===== src/rtl/mem_access_ctrl.sv =====
// mem_access_ctrl: MEM-stage data memory access controller with alignment, lane steering,
// load extension, pipeline stall generation and a 16-cycle bus timeout.
module mem_access_ctrl (
    input  logic        clk,
    input  logic        Reset,
    input  logic        mem_req_valid,
    input  logic        mem_is_store,
    input  logic [1:0]  mem_size,
    input  logic        load_signed,
    input  logic [31:0] mem_addr,
    input  logic [31:0] mem_wdata,
    input  logic        dmem_ack,
    input  logic [31:0] dmem_rdata,
    output logic        dmem_req,
    output logic        dmem_we,
    output logic [31:0] dmem_addr,
    output logic [31:0] dmem_wdata,
    output logic [3:0]  dmem_be,
    output logic        stall,
    output logic        wb_bubble,
    output logic [31:0] load_data,
    output logic        load_data_valid,
    output logic        misalign_exc,
    output logic        bus_err
);
    typedef enum logic [1:0] {IDLE, BUSY, DONE} state_t;

    state_t      r_state, w_next;
    logic [31:0] r_addr, r_wdata, r_load_data, w_wdata_rep, w_ext;
    logic [3:0]  r_be, r_cnt, w_be;
    logic [1:0]  r_size;
    logic        r_store, r_signed, r_bus_err;
    logic        w_misalign, w_idle, w_busy, w_start, w_timeout;
    logic [7:0]  w_byte;
    logic [15:0] w_half;

    assign w_idle     = r_state == IDLE;
    assign w_busy     = r_state == BUSY;
    assign w_misalign = (mem_size == 2'b01 && mem_addr[0]) || (mem_size[1] && |mem_addr[1:0]);
    assign w_start    = w_idle && mem_req_valid && !w_misalign;
    assign w_timeout  = w_busy && !dmem_ack && &r_cnt;

    assign w_be = mem_size == 2'b00 ? 4'b0001 << mem_addr[1:0] :
                  mem_size == 2'b01 ? (mem_addr[1] ? 4'b1100 : 4'b0011) : 4'b1111;
    assign w_wdata_rep = mem_size == 2'b00 ? {4{mem_wdata[7:0]}} :
                         mem_size == 2'b01 ? {2{mem_wdata[15:0]}} : mem_wdata;

    // Lane selection uses the latched address since mem_addr may change while stalled
    assign w_byte = dmem_rdata[8*r_addr[1:0] +: 8];
    assign w_half = r_addr[1] ? dmem_rdata[31:16] : dmem_rdata[15:0];
    assign w_ext  = r_size == 2'b00 ? {{24{r_signed & w_byte[7]}}, w_byte} :
                    r_size == 2'b01 ? {{16{r_signed & w_half[15]}}, w_half} : dmem_rdata;

    always_ff @(posedge clk or posedge Reset) begin
        if (Reset) r_state <= IDLE;
        else       r_state <= w_next;
    end

    always_comb begin
        w_next = w_idle ? (w_start ? BUSY : IDLE) :
                 w_busy ? ((dmem_ack || &r_cnt) ? DONE : BUSY) : IDLE;
    end

    always_ff @(posedge clk or posedge Reset) begin
        if (Reset) begin
            r_addr      <= '0;
            r_wdata     <= '0;
            r_be        <= '0;
            r_size      <= '0;
            r_store     <= 1'b0;
            r_signed    <= 1'b0;
            r_cnt       <= '0;
            r_load_data <= '0;
            r_bus_err   <= 1'b0;
        end else begin
            if (w_start) begin
                r_addr   <= mem_addr;
                r_wdata  <= w_wdata_rep;
                r_be     <= w_be;
                r_size   <= mem_size;
                r_store  <= mem_is_store;
                r_signed <= load_signed;
            end
            r_cnt <= w_start ? 4'd0 : (w_busy && !dmem_ack) ? r_cnt + 4'd1 : r_cnt;
            if (w_busy && dmem_ack && !r_store) r_load_data <= w_ext;
            else if (w_timeout)                 r_load_data <= '0;
            r_bus_err <= w_timeout;
        end
    end

    always_comb begin
        stall           = !Reset && (w_start || w_busy);
        wb_bubble       = stall;
        misalign_exc    = !Reset && w_idle && mem_req_valid && w_misalign;
        dmem_req        = w_busy;
        dmem_we         = w_busy && r_store;
        dmem_be         = w_busy ? r_be : 4'b0000;
        dmem_addr       = {r_addr[31:2], 2'b00};
        dmem_wdata      = r_wdata;
        load_data       = r_load_data;
        load_data_valid = r_state == DONE && !r_store;
        bus_err         = r_bus_err;
    end
endmodule


===== config.mk =====
export PLATFORM = asap7
export DESIGN_NAME = mem_access_ctrl
export DESIGN_NICKNAME = d
export VERILOG_FILES = /design/src/rtl/mem_access_ctrl.sv
export SDC_FILE = /design/constraint.sdc
export NUM_CORES = 1
export LEC_CHECK = 0
export ABC_AREA = 1
export ABC_CLOCK_PERIOD_IN_PS = 2020
export BUFFER_PORTS_ARGS = -buffer_cell BUFx4_ASAP7_75t_R
export CAP_MARGIN = 30
export CORE_MARGIN = 1
export CORE_UTILIZATION = 45
export CORNER = WC
export CTS_BUF_LIST = BUFx8_ASAP7_75t_R
export CTS_CLUSTER_SIZE = 25
export DETAILED_ROUTE_END_ITERATION = 6
export GPL_ROUTABILITY_DRIVEN = 0
export GPL_TIMING_DRIVEN = 0
export PLACE_DENSITY = 0.74
export SETUP_SLACK_MARGIN = 20.0
export SYNTH_ARGS = -nofsm -noshare
export SYNTH_HDL_FRONTEND = slang
export SYNTH_SLANG_ARGS = --single-unit

===== constraint.sdc =====
# times in ps, capacitances in fF
create_clock -name clk -period 2020 [get_ports clk]
set_input_delay 0 -clock clk [delete_from_list [all_inputs] [get_ports clk]]
set_output_delay 0 -clock clk [all_outputs]
set_load 0.5 [all_outputs]

* Yosys cells after proc, flatten, opt, wreduce, memory -nomap -nowiden
Cells that the tools add are included.
** Operators by class
- Add/subtract/negate cells :: 1
- Eq/ne operators :: 4
- Shifts and indexed selects :: 2
- Mux-type cells :: 17
- Bitwise operators :: 2
- Reduce and logical (&&, ||, !) cells :: 28
** Operator list (count)
- $mux 32 :: 6
- $shiftx 32x6->8 :: 1
- $mux 4 :: 6
- $mux 16 :: 1
- $logic_and 1x1->1 :: 14
- $eq 2x1->1 const B :: 3
- $logic_not 2->1 :: 3
- $mux 2 :: 3
- $add 4x1->4 const B :: 1
- $logic_not 1->1 :: 4
- $reduce_and 4->1 :: 1
- $reduce_bool 2->1 :: 2
- $shl 1x2->4 const A :: 1
- $logic_or 1x1->1 :: 3
- $and 1x1->1 :: 2
- $eq 2x2->1 const B :: 1
- $reduce_or 2->1 :: 1
- $mux 1 :: 1
** Storage, ports and cells
- Register bits :: 111
- Input bits :: 104
- Output and inout port bits :: 107
- Word-level logic and storage cells :: 64

* Depth between registers and ports, before layout
Gate-level depths: netlist of run 1.
- Depth in word-level cells :: 7
- Mapped depth :: 9
- Mapped depth without buffers :: 8

* Worst setup path after synthesis of run 1
No wires, ideal clock.
- Path type :: input to output
- Start :: in Reset
- End :: out wb_bubble
- Data arrival time :: 707.2 ps
- Required time :: 2020.0 ps
- Slack :: 1312.8 ps
- Stages :: 3
- Path through :: INVx1 -> OA21x2 -> BUFx2
** On the way
- Longest elaborated chain between the ends :: 2
** Ends and longest elaborated chain
- start, declared :: RTL line 5 : input logic Reset,
- $logic_not 1->1 :: RTL line 92 : stall = !Reset && (w_start || w_busy);
- $logic_and 1x1->1 :: RTL line 92
- end, declared :: RTL line 20 : output logic wb_bubble,
No other way between the ends.

* Worst setup path in the final report of run 1
- Start :: reg r_state[0]
- End :: out wb_bubble
** On the way
- Longest elaborated chain between the ends :: 5
** Ends and longest elaborated chain
- start, declared :: RTL line 28 : state_t r_state, w_next;
- start signal, assigned :: RTL line 56 : else r_state <= w_next;
- $logic_not 2->1 :: RTL line 37 : assign w_idle = r_state == IDLE;
- $logic_and 1x1->1 (2 in a row) :: RTL line 40 : assign w_start = w_idle && mem_req_valid && !w_misalign;
- $logic_or 1x1->1 (*) :: RTL line 92
- $logic_and 1x1->1 (*) :: RTL line 92
Mark *: on every way between the ends. The rest lies on a longest branch, timed or not.

==> results.yml, run 1 <==
setup_path:
  crit_type: "reg2out"
  worstPathMaxFanout: 10
  critical_path.most_common_cell: "BUFx2"
  critPathSlowestCell: "DFFASRHQNx1"
  worstSetupStartpointType: "flop"
  cp.required_ps: 2020
  crit_chain: "INVx1 -> OR3x1 -> NOR2x2 -> BUFx6f -> BUFx2 -> OA21x2 -> BUFx2 -> BUFx4"
  critPathMaxStageDelay_ps: 113
  worst_setup_path_end_kind: "output port"
  arrival_ps: 512
layout:
  multiInputGateArea_um2: 45.5
  num-nets-final: 1351
  drive_above_1_share_pct: 42.0
  seq_area_um2: 42.1
  diodes: 0
  final_cell_mix: "BUFx4, BUFx2, INVx1, DFFASRHQNx1, TIEHIx1"
  fill_cells: 1171
  mostFrequentLayoutCell: "BUFx4"
  syn2layout_area_growth_pct: 42.7
timing:
  rsz0062_at_grt: "no"
  slew-limit-headroom_pct: 53.2
  min_period_over_period_pct: 25.3
  fmax_mhz: 1950
  setup_slack_ps: 1508
  layout_min_cycle_time_ps: 512
  finClkSkew_ps: 5.64
  finalHoldViolCount: 0
  slew_violations: 0
  worst_pin_slew_ps: 150
  setup_viol: 0
  setup_tns_ps: 0
hold_path:
  hp-class: "in2reg"
route:
  via_count: 8220
  drt_iter0_markers: 94
  drt-pass1-iter-count: 3
  drt-vias-per-instance: 6.04
  wirelength_mm: 2.45
  wire_per_inst_um: 1.80
  drtAntennaViolNets: 0
  drcViolationCount: 0
placement:
  io_buffers: 208
  pre_cts_ws_ps: 1596
  dp_hpwl_mm: 1.86
cts:
  ctsResizeCount: 0
  insertion_delay_ps: 80
  path_clk_slew_ps: 33
  clock-sinks: 111
  cts_tree: "done"
  htreeDepth: 3
  cts_buffers: 9
  clock_path_buffers: 2
  postCtsHoldBufs: 143
  cts_setup_buffers: 0
  ctsRootBufferMaster: "BUFx8"
floorplan:
  rows: 55
  dieArea_um2: 289
  io_pins: 211
  core_area_um2: 222
  start_util_pct: 45.6
  die_h_um: 17.0
  die_w_um: 17.0
global_routing:
  top_usage_layer: "M2"
  grt_max_degree: 39
  grt_pass1_wl_mm: 3.90
  grt_use_m2_pct: 23.4
  grt.total_usage_pct: 10.5
  grt_pass1_vias: 7949
  globalRoutem3Util_pct: 20.4
  globalRouteOverflowTotal: 0
  grtUsagem4_pct: 5.20
synthesis:
  synth-seq-cells: 111
  synth_top_area_share_pct: 41.5
  synth.distinct_cells: 32
  synth_top_area_cell: "DFFASRHQNx1"
  synthArstFlopShare_pct: 100
  syn_area_um2: 101
  synth_cells: 771
  synth_flop_cell: "DFFASRHQNx1"
  avgSynthCellArea_um2: 0.131
  yosys-top-cells-area: "DFFASRHQNx1, NAND2x1, OAI21x1"
  synth_seq_area_share_pct: 41.5
  yosysWarnings: 1
power:
  vdd_drop_max_v: 0.000639
  power_density_nw_per_um2: 1720
  p_leak_nw: 1570
run:
  cap_viol_max_count: 0
status:
  status: "completed"
==> worst max-delay path, delay by kind of cell (launching register included) <==
| kind | cells | cell delay (ps) |
|---|---|---|
| AOI/OAI and AO/OA | 1 | 46 |
| buffers and inverters | 5 | 173 |
| DFF | 1 | 113 |
| and+or+nand+nor | 2 | 96 |
==> state kept, by name, summed over array words and instances, names as in the netlist <==
name,flops
r_state,2
dmem_wdata,32
r_store,1
bus_err,1
r_size,2
r_addr,32
r_be,4
r_signed,1
r_cnt,4
load_data,32
==> Yosys cell counts (6+ instances only) <==
master,n
AND2x2,11
OR3x1,13
BUFx6f,11
BUFx12f,6
BUFx3,6
AO21x1,72
NAND2x1,86
OAI21x1,62
AOI21x1,50
OR2x2,15
DFFASRHQNx1,111
BUFx2,51
NAND3x1,7
OA21x2,34
INVx1,118
AOI221x1,7
AND3x1,12
INVx2,7
NOR2x1,73
==> where the power goes <==
part,switching [W],internal (W)
Sequential,0.00000946,0.0000719
Clock,0.0000185,0.0000132
Combinational,0.0000616,0.0000731
==> worst paths after layout <==
| kind | cells past startpoint | endpoint | start | slack [ps] |
|---|---|---|---|---|
| min in group asynchronous | 5 | r_addr[21] | Reset | 18 |
| worst min register to register | 1 | r_cnt[2] | r_cnt[2] | 84 |
| worst max-delay path | 8 | wb_bubble | r_state[0] | 1508 |
| worst min-delay path | 5 | dmem_wdata[14] | mem_wdata[14] | 2 |
| max in group asynchronous | 7 | load_data[15] | Reset | 1879 |
| worst max register to register | 9 | load_data[3] | r_size[1] | 1556 |
==> per-stage QoR <==
stage / hold slack (ps) / area, µm² / cells / utilization, % / power [W]
2_1_floorplan: 10.6 / 106 / 882 / - / 0.000169
3_3_place_gp: 48.1 / 131 / 1200 / 58.8 / 0.000213
3_5_place_dp: 37.9 / 132 / 1203 / 59.3 / 0.000214
5_1_grt: 1.75 / 145 / 1362 / 65.1 / 0.000260
4_1_cts: 0.915 / 145 / 1362 / 65.1 / 0.000250
6_report: 2.48 / 145 / 1362 / 65.1 / 0.000249
==> logic make-up after synthesis <==
kind of cell | share of synthesized area, %
flops | 41.5
buf+inv | 13.5
other cells | 0.0863
simple gates | 20.8
compound gates | 24.1
==> layout make-up <==
type	instances	share of cell area, %
Clock inverter	7	0.676
Tie cell	113	3.42
Tap cell	110	2.22
Multi-Input combinational cell	454	31.5
Inverter	128	4.12
Buffer	76	5.35
Timing Repair Buffer	354	22.6
Sequential cell	111	29.1
Clock buffer	9	1.09
==> metal layers <==
layer	part of all wire (%)	vias to the layer above	wire length [µm]
M1	-	3224	-
M2	36	4374	888
M3	47	519	1140
M4	13	103	321
M5	4.1	0	100
M6	0	0	0
M7	0	-	0
Note: power is estimated with default switching activity, not from simulation.
==> run 2, diff against run 1 <==
--- a/config.mk
+++ b/config.mk
@@ -6,7 +6,7 @@
 export NUM_CORES = 1
 export LEC_CHECK = 0
 export ABC_AREA = 1
-export ABC_CLOCK_PERIOD_IN_PS = 2020
+export ABC_CLOCK_PERIOD_IN_PS = 529
 export BUFFER_PORTS_ARGS = -buffer_cell BUFx4_ASAP7_75t_R
 export CAP_MARGIN = 30
 export CORE_MARGIN = 1
==> constraint.sdc (replaced) <==
# times in ps, capacitances in fF
create_clock -name clk -period 529 [get_ports clk]
set_input_delay 0 -clock clk [delete_from_list [all_inputs] [get_ports clk]]
set_output_delay 0 -clock clk [all_outputs]
set_load 0.5 [all_outputs]
==> run 2 against run 1 <==
Compared with the run above: sequential share of layout area is 0.091 points higher; design area is 0.31% lower; worst setup slack worse by 1400 ps; critical endpoint is now load_data[1].
==> results.yml, run 2 (synthesis gave the netlist of run 1 again) <==
status:
  status: "completed"
run:
  cap_viol_max_count: 0
timing:
  setup_tns_ps: 0
  rsz0062_at_grt: "no"
  slew_violations: 0
  whs_ps: 2.12
  slew-limit-headroom_pct: 53.6
  fmax_mhz: 2140
  finClkSkew_ps: 5.95
  setup_viol: 0
  min_period_over_period_pct: 88.1
  layout_min_cycle_time_ps: 466
  worst_pin_slew_ps: 149
  setup_slack_ps: 62.7
  finalHoldViolCount: 0
layout:
  diodes: 0
  drive_above_1_share_pct: 41.9
  num-nets-final: 1349
  syn2layout_area_growth_pct: 42.3
  multiInputGateArea_um2: 45.5
  mostFrequentLayoutCell: "BUFx4"
  fill_cells: 1175
  seq_area_um2: 42.1
  fin_area_um2: 144
  final_cell_mix: "BUFx4, BUFx2, INVx1, DFFASRHQNx1, TIEHIx1"
  final_util_pct: 64.9
cts:
  clock-sinks: 111
  clock_path_buffers: 2
  ctsResizeCount: 0
  htreeDepth: 3
  path_clk_slew_ps: 32
  cts_buffers: 9
  insertion_delay_ps: 81
  cts_tree: "done"
  ctsRootBufferMaster: "BUFx8"
setup_path:
  worst_setup_path_end_kind: "flop"
  reg2regPathDepth: 9
  arrival_ps: 520
  r2r_slack_ps: 63
  crit_type: "reg2reg"
  reg2reg_from: "r_state[0]"
  cp.required_ps: 583
  worstPathMaxFanout: 10
  worstSetupStartpointType: "flop"
  r2r-end: "load_data[1]"
hold_path:
  hp-class: "in2async"
power:
  p_leak_nw: 1570
  p_sw_share_pct: 36.0
  p_clk_share_pct: 12.7
  vdd_drop_max_v: 0.00206
  power_density_nw_per_um2: 6570
  p_comb_share_pct: 54.5
  intPower_w: 0.000604
  p_switching_w: 0.000341
  p_seq_share_pct: 32.8
placement:
  placed_area_um2: 131
  dp_hpwl_mm: 1.84
  pre_cts_ws_ps: 109
  io_buffers: 208
route:
  wire_per_inst_um: 1.81
  drcViolationCount: 0
  drtAntennaViolNets: 0
  drt-vias-per-instance: 6.09
  via_count: 8282
  wirelength_mm: 2.46
  drt_iter0_markers: 146
  drt-pass1-iter-count: 4
floorplan:
  core_area_um2: 222
  die_h_um: 17.0
  start_util_pct: 45.6
  dieArea_um2: 289
  die_w_um: 17.0
  rows: 55
  io_pins: 211
global_routing:
  grt_pass1_wl_mm: 3.91
  grt.total_usage_pct: 10.6
  grt_pass1_vias: 7961
  grt_max_degree: 49
  globalRouteOverflowTotal: 0
## run 2: cell count changes in the layout (fill, tap and decap cells not counted)
cell          before  now
BUFx2            194  193
CKINVDCx5p33       2    1
INVx5              0    2
INVx2              8    7
BUFx16f            3    1
BUFx24             0    1
## run 2: worst max-delay path by stage
| stage | start | endpoint | slack (ps) |
|---|---|---|---|
| after floorplan | r_size[1] | load_data[23] | 135 |
| after global placement | Reset | wb_bubble | -30 |
| after detailed placement | r_size[1] | load_data[21] | 109 |
| after CTS | r_state[1] | wb_bubble | 26 |
| after global routing | r_size[1] | load_data[3] | 50 |
| final | r_state[0] | load_data[1] | 63 |
## run 2: repair_timing
item	in CTS	in global routing
pin swaps	0	1
hold buffers	142	0
setup buffers	1	0
endpoints found under the hold margin	128	0
setup endpoints to repair	1	1
cloned	0	0
## run 2: routing by layer
layer | global-route usage (%) | wire length (µm) | vias to the layer above
M3 | 21.0 | 1170 | 524
M2 | 22.7 | 873 | 4430
M7 | 0 | 0 | -
M1 | - | - | 3220
M5 | 3.03 | 92 | 2
M6 | 0 | 0 | 0
M4 | 5.25 | 323 | 106
## run 2: per-stage QoR
step / power [W] / cells
after floorplan: 0.000643 / 882
after global placement: 0.000809 / 1200
after detailed placement: 0.000813 / 1202
after CTS: 0.000953 / 1361
after global routing: 0.000986 / 1360
final: 0.000946 / 1360
## run 2: power by group through the flow
stage | Sequential (W) | Combinational, W | Clock [W]
6_report | 0.000310 | 0.000516 | 0.000120
5_1_grt | 0.000314 | 0.000544 | 0.000128
4_1_cts | 0.000310 | 0.000519 | 0.000123
3_5_place_dp | 0.000314 | 0.000499 | 0
3_3_place_gp | 0.000314 | 0.000495 | 0
2_1_floorplan | 0.000311 | 0.000333 | 0
## run 2: final cells by class
| cell class | count | area share, % |
|---|---|---|
| Multi-Input combinational cell | 454 | 31.6 |
| Inverter | 128 | 4.15 |
| Buffer | 75 | 5.32 |
| Clock inverter | 7 | 0.546 |
| Tap cell | 110 | 2.23 |
| Sequential cell | 111 | 29.2 |
| Clock buffer | 9 | 1.09 |
| Tie cell | 113 | 3.43 |
| Timing Repair Buffer | 353 | 22.5 |
## run 2: worst max-delay path, cell delays in order, from the launching register on
cell and delay, ps:
DFFASRHQNx1 97, BUFx2 46, NOR2x2 26, AND3x2 59
INVx2 24, BUFx2 62, AO21x1 45, BUFx2 30
OAI21x1 16, BUFx2 29
==> run 3, diff against run 2 <==
--- a/config.mk
+++ b/config.mk
@@ -10,14 +10,14 @@
 export BUFFER_PORTS_ARGS = -buffer_cell BUFx4_ASAP7_75t_R
 export CAP_MARGIN = 30
 export CORE_MARGIN = 1
-export CORE_UTILIZATION = 45
+export CORE_UTILIZATION = 55
 export CORNER = WC
 export CTS_BUF_LIST = BUFx8_ASAP7_75t_R
 export CTS_CLUSTER_SIZE = 25
 export DETAILED_ROUTE_END_ITERATION = 6
 export GPL_ROUTABILITY_DRIVEN = 0
 export GPL_TIMING_DRIVEN = 0
-export PLACE_DENSITY = 0.74
+export PLACE_DENSITY = 0.86
 export SETUP_SLACK_MARGIN = 20.0
 export SYNTH_ARGS = -nofsm -noshare
 export SYNTH_HDL_FRONTEND = slang
==> run 3 against run 2 <==
Compared with the run above: sequential cell count is the same; maximum frequency shrank 0.90%; sequential power is essentially flat; non-clock buffer count grew 1; clock skew shrank 0.93 ps; clock-buffer cell count is the same; first-iteration DRC count grew 60%; critical path depth is the same; largest power group unchanged; critical endpoint is now load_data[0]; register-to-register slack lost 4 ps; total power grew 1.3%; via count grew 2.4%.
==> results.yml, run 3 (synthesis gave the netlist of run 1 again) <==
status:
  status: "completed"
power:
  p_seq_share_pct: 32.6
  p_comb_share_pct: 54.4
  p_leak_nw: 1570
  power_density_nw_per_um2: 6660
  p_sw_share_pct: 36.7
  p_switching_w: 0.000352
  p_clk_share_pct: 13.0
  intPower_w: 0.000605
  vdd_drop_max_v: 0.00265
setup_path:
  crit_type: "reg2reg"
  arrival_ps: 523
  r2r_slack_ps: 58
  crit_family: "buffers and inverters"
  worst_setup_path_end_kind: "flop"
  worstSetupStartpointType: "flop"
  path_buf_inv: 4
  critical_path.most_common_cell: "BUFx2"
  critPathMaxStageDelay_ps: 107
  critPathSlowestCell: "DFFASRHQNx1"
  cp.required_ps: 582
  reg2regPathDepth: 9
  reg2reg_from: "r_size[1]"
  worstPathMaxFanout: 8
  crit_chain: "BUFx12f -> NAND2x2 -> NOR2x2 -> INVx2 -> NAND2x1 -> AO21x1 -> BUFx2 -> OAI21x1 -> BUFx2"
  r2r-end: "load_data[0]"
global_routing:
  grt_pass1_wl_mm: 4.11
  grt.total_usage_pct: 13.1
  grt_pass1_vias: 8175
  globalRouteOverflowTotal: 0
  grt_max_degree: 35
placement:
  pre_cts_ws_ps: 107
  dp_hpwl_mm: 1.84
  io_buffers: 208
timing:
  min_period_over_period_pct: 88.9
  layout_min_cycle_time_ps: 471
  finalHoldViolCount: 0
  rsz0062_at_grt: "no"
  setup_viol: 0
  worst_pin_slew_ps: 146
  slew-limit-headroom_pct: 54.3
  slew_violations: 0
  fmax_mhz: 2130
  setup_slack_ps: 58.5
  setup_tns_ps: 0
  finClkSkew_ps: 5.02
layout:
  syn2layout_area_growth_pct: 42.0
  fill_cells: 829
  num-nets-final: 1350
  final_cell_mix: "BUFx4, BUFx2, INVx1, DFFASRHQNx1, TIEHIx1"
  drive_above_1_share_pct: 42.0
  seq_area_um2: 42.1
  final_util_pct: 80.6
  multiInputGateArea_um2: 45.5
  mostFrequentLayoutCell: "BUFx4"
  diodes: 0
route:
  drcViolationCount: 0
  drt-vias-per-instance: 6.29
  drt_iter0_markers: 234
  wire_per_inst_um: 1.91
  via_count: 8483
  drt-pass1-iter-count: 4
  wirelength_mm: 2.57
  m3_wirelength_mm: 1.27
  drtAntennaViolNets: 0
  m2_length_um: 823
  dr_wl_m4_um: 371
cts:
  htreeDepth: 3
  clock_path_buffers: 2
  ctsResizeCount: 0
  ctsRootBufferMaster: "BUFx8"
  insertion_delay_ps: 80
  cts_tree: "done"
  clock-sinks: 111
  path_clk_slew_ps: 31
  cts_buffers: 9
floorplan:
  core_area_um2: 179
  start_util_pct: 56.7
  dieArea_um2: 243
  rows: 49
  io_pins: 211
  die_h_um: 15.6
  die_w_um: 15.6
hold_path:
  hold_depth: 5
  min_from: "mem_wdata[10]"
  hp-class: "in2reg"
  holdPathEnd: "dmem_wdata[10]"
run:
  cap_viol_max_count: 0
## run 3: final cells by class
class | instances | share of cell area (%)
Multi-Input combinational cell | 454 | 31.6
Inverter | 128 | 4.15
Timing Repair Buffer | 354 | 22.7
Buffer | 75 | 5.33
Tie cell | 113 | 3.43
Clock inverter | 7 | 0.476
Sequential cell | 111 | 29.2
Clock buffer | 9 | 1.09
Tap cell | 98 | 1.99
## run 3: power groups by stage
| stage | combinational, W | sequential (W) | clock [W] |
|---|---|---|---|
| finish | 0.000521 | 0.000312 | 0.000125 |
| global route | 0.000547 | 0.000316 | 0.000130 |
| CTS | 0.000519 | 0.000310 | 0.000124 |
| detailed placement | 0.000498 | 0.000315 | 0 |
| global placement | 0.000492 | 0.000314 | 0 |
| floorplan | 0.000333 | 0.000311 | 0 |
## run 3: per-layer routing
layer	global-route usage [%]	share of wire, %	vias up
M1	-	-	3222
M2	27.9	32	4444
M3	26.8	49	699
M4	5.51	14	118
M5	4.08	4.2	0
M6	0	0	0
M7	0	0	-
## run 3: how the worst max path moves through the flow
stage | startpoint | endpoint | slack [ps] | depth (start not counted)
final | r_size[1] | load_data[0] | 58 | 9
after CTS | r_state[1] | wb_bubble | 28 | 8
after floorplan | r_size[1] | load_data[23] | 135 | 8
after detailed placement | r_state[0] | wb_bubble | 107 | 8
after global routing | r_size[1] | load_data[0] | 45 | 9
after global placement | Reset | wb_bubble | -26 | 5
## run 3: metrics by stage
| step | power, W | instances | hold slack, ps | cell area, µm² |
|---|---|---|---|---|
| finish | 0.000958 | 1349 | 3.53 | 144 |
| detailed placement | 0.000813 | 1191 | 32.5 | 131 |
| global route | 0.000992 | 1349 | 1.40 | 144 |
| floorplan | 0.000643 | 882 | 10.6 | 106 |
| global placement | 0.000807 | 1188 | 48.0 | 130 |
| CTS | 0.000953 | 1350 | 0.994 | 144 |
## run 3: what timing repair did
action                                 in CTS  in global routing
setup buffers                               1                  0
pin swaps                                   0                  1
hold buffers                              142                  0
endpoints found under the hold margin     147                  0
setup endpoints to repair                   1                  1
## run 3: worst min-delay path: stages
cell and delay (ps):
BUFx4 33, INVx1 14, OA21x2 31, NAND2x1 10
OA21x2 23
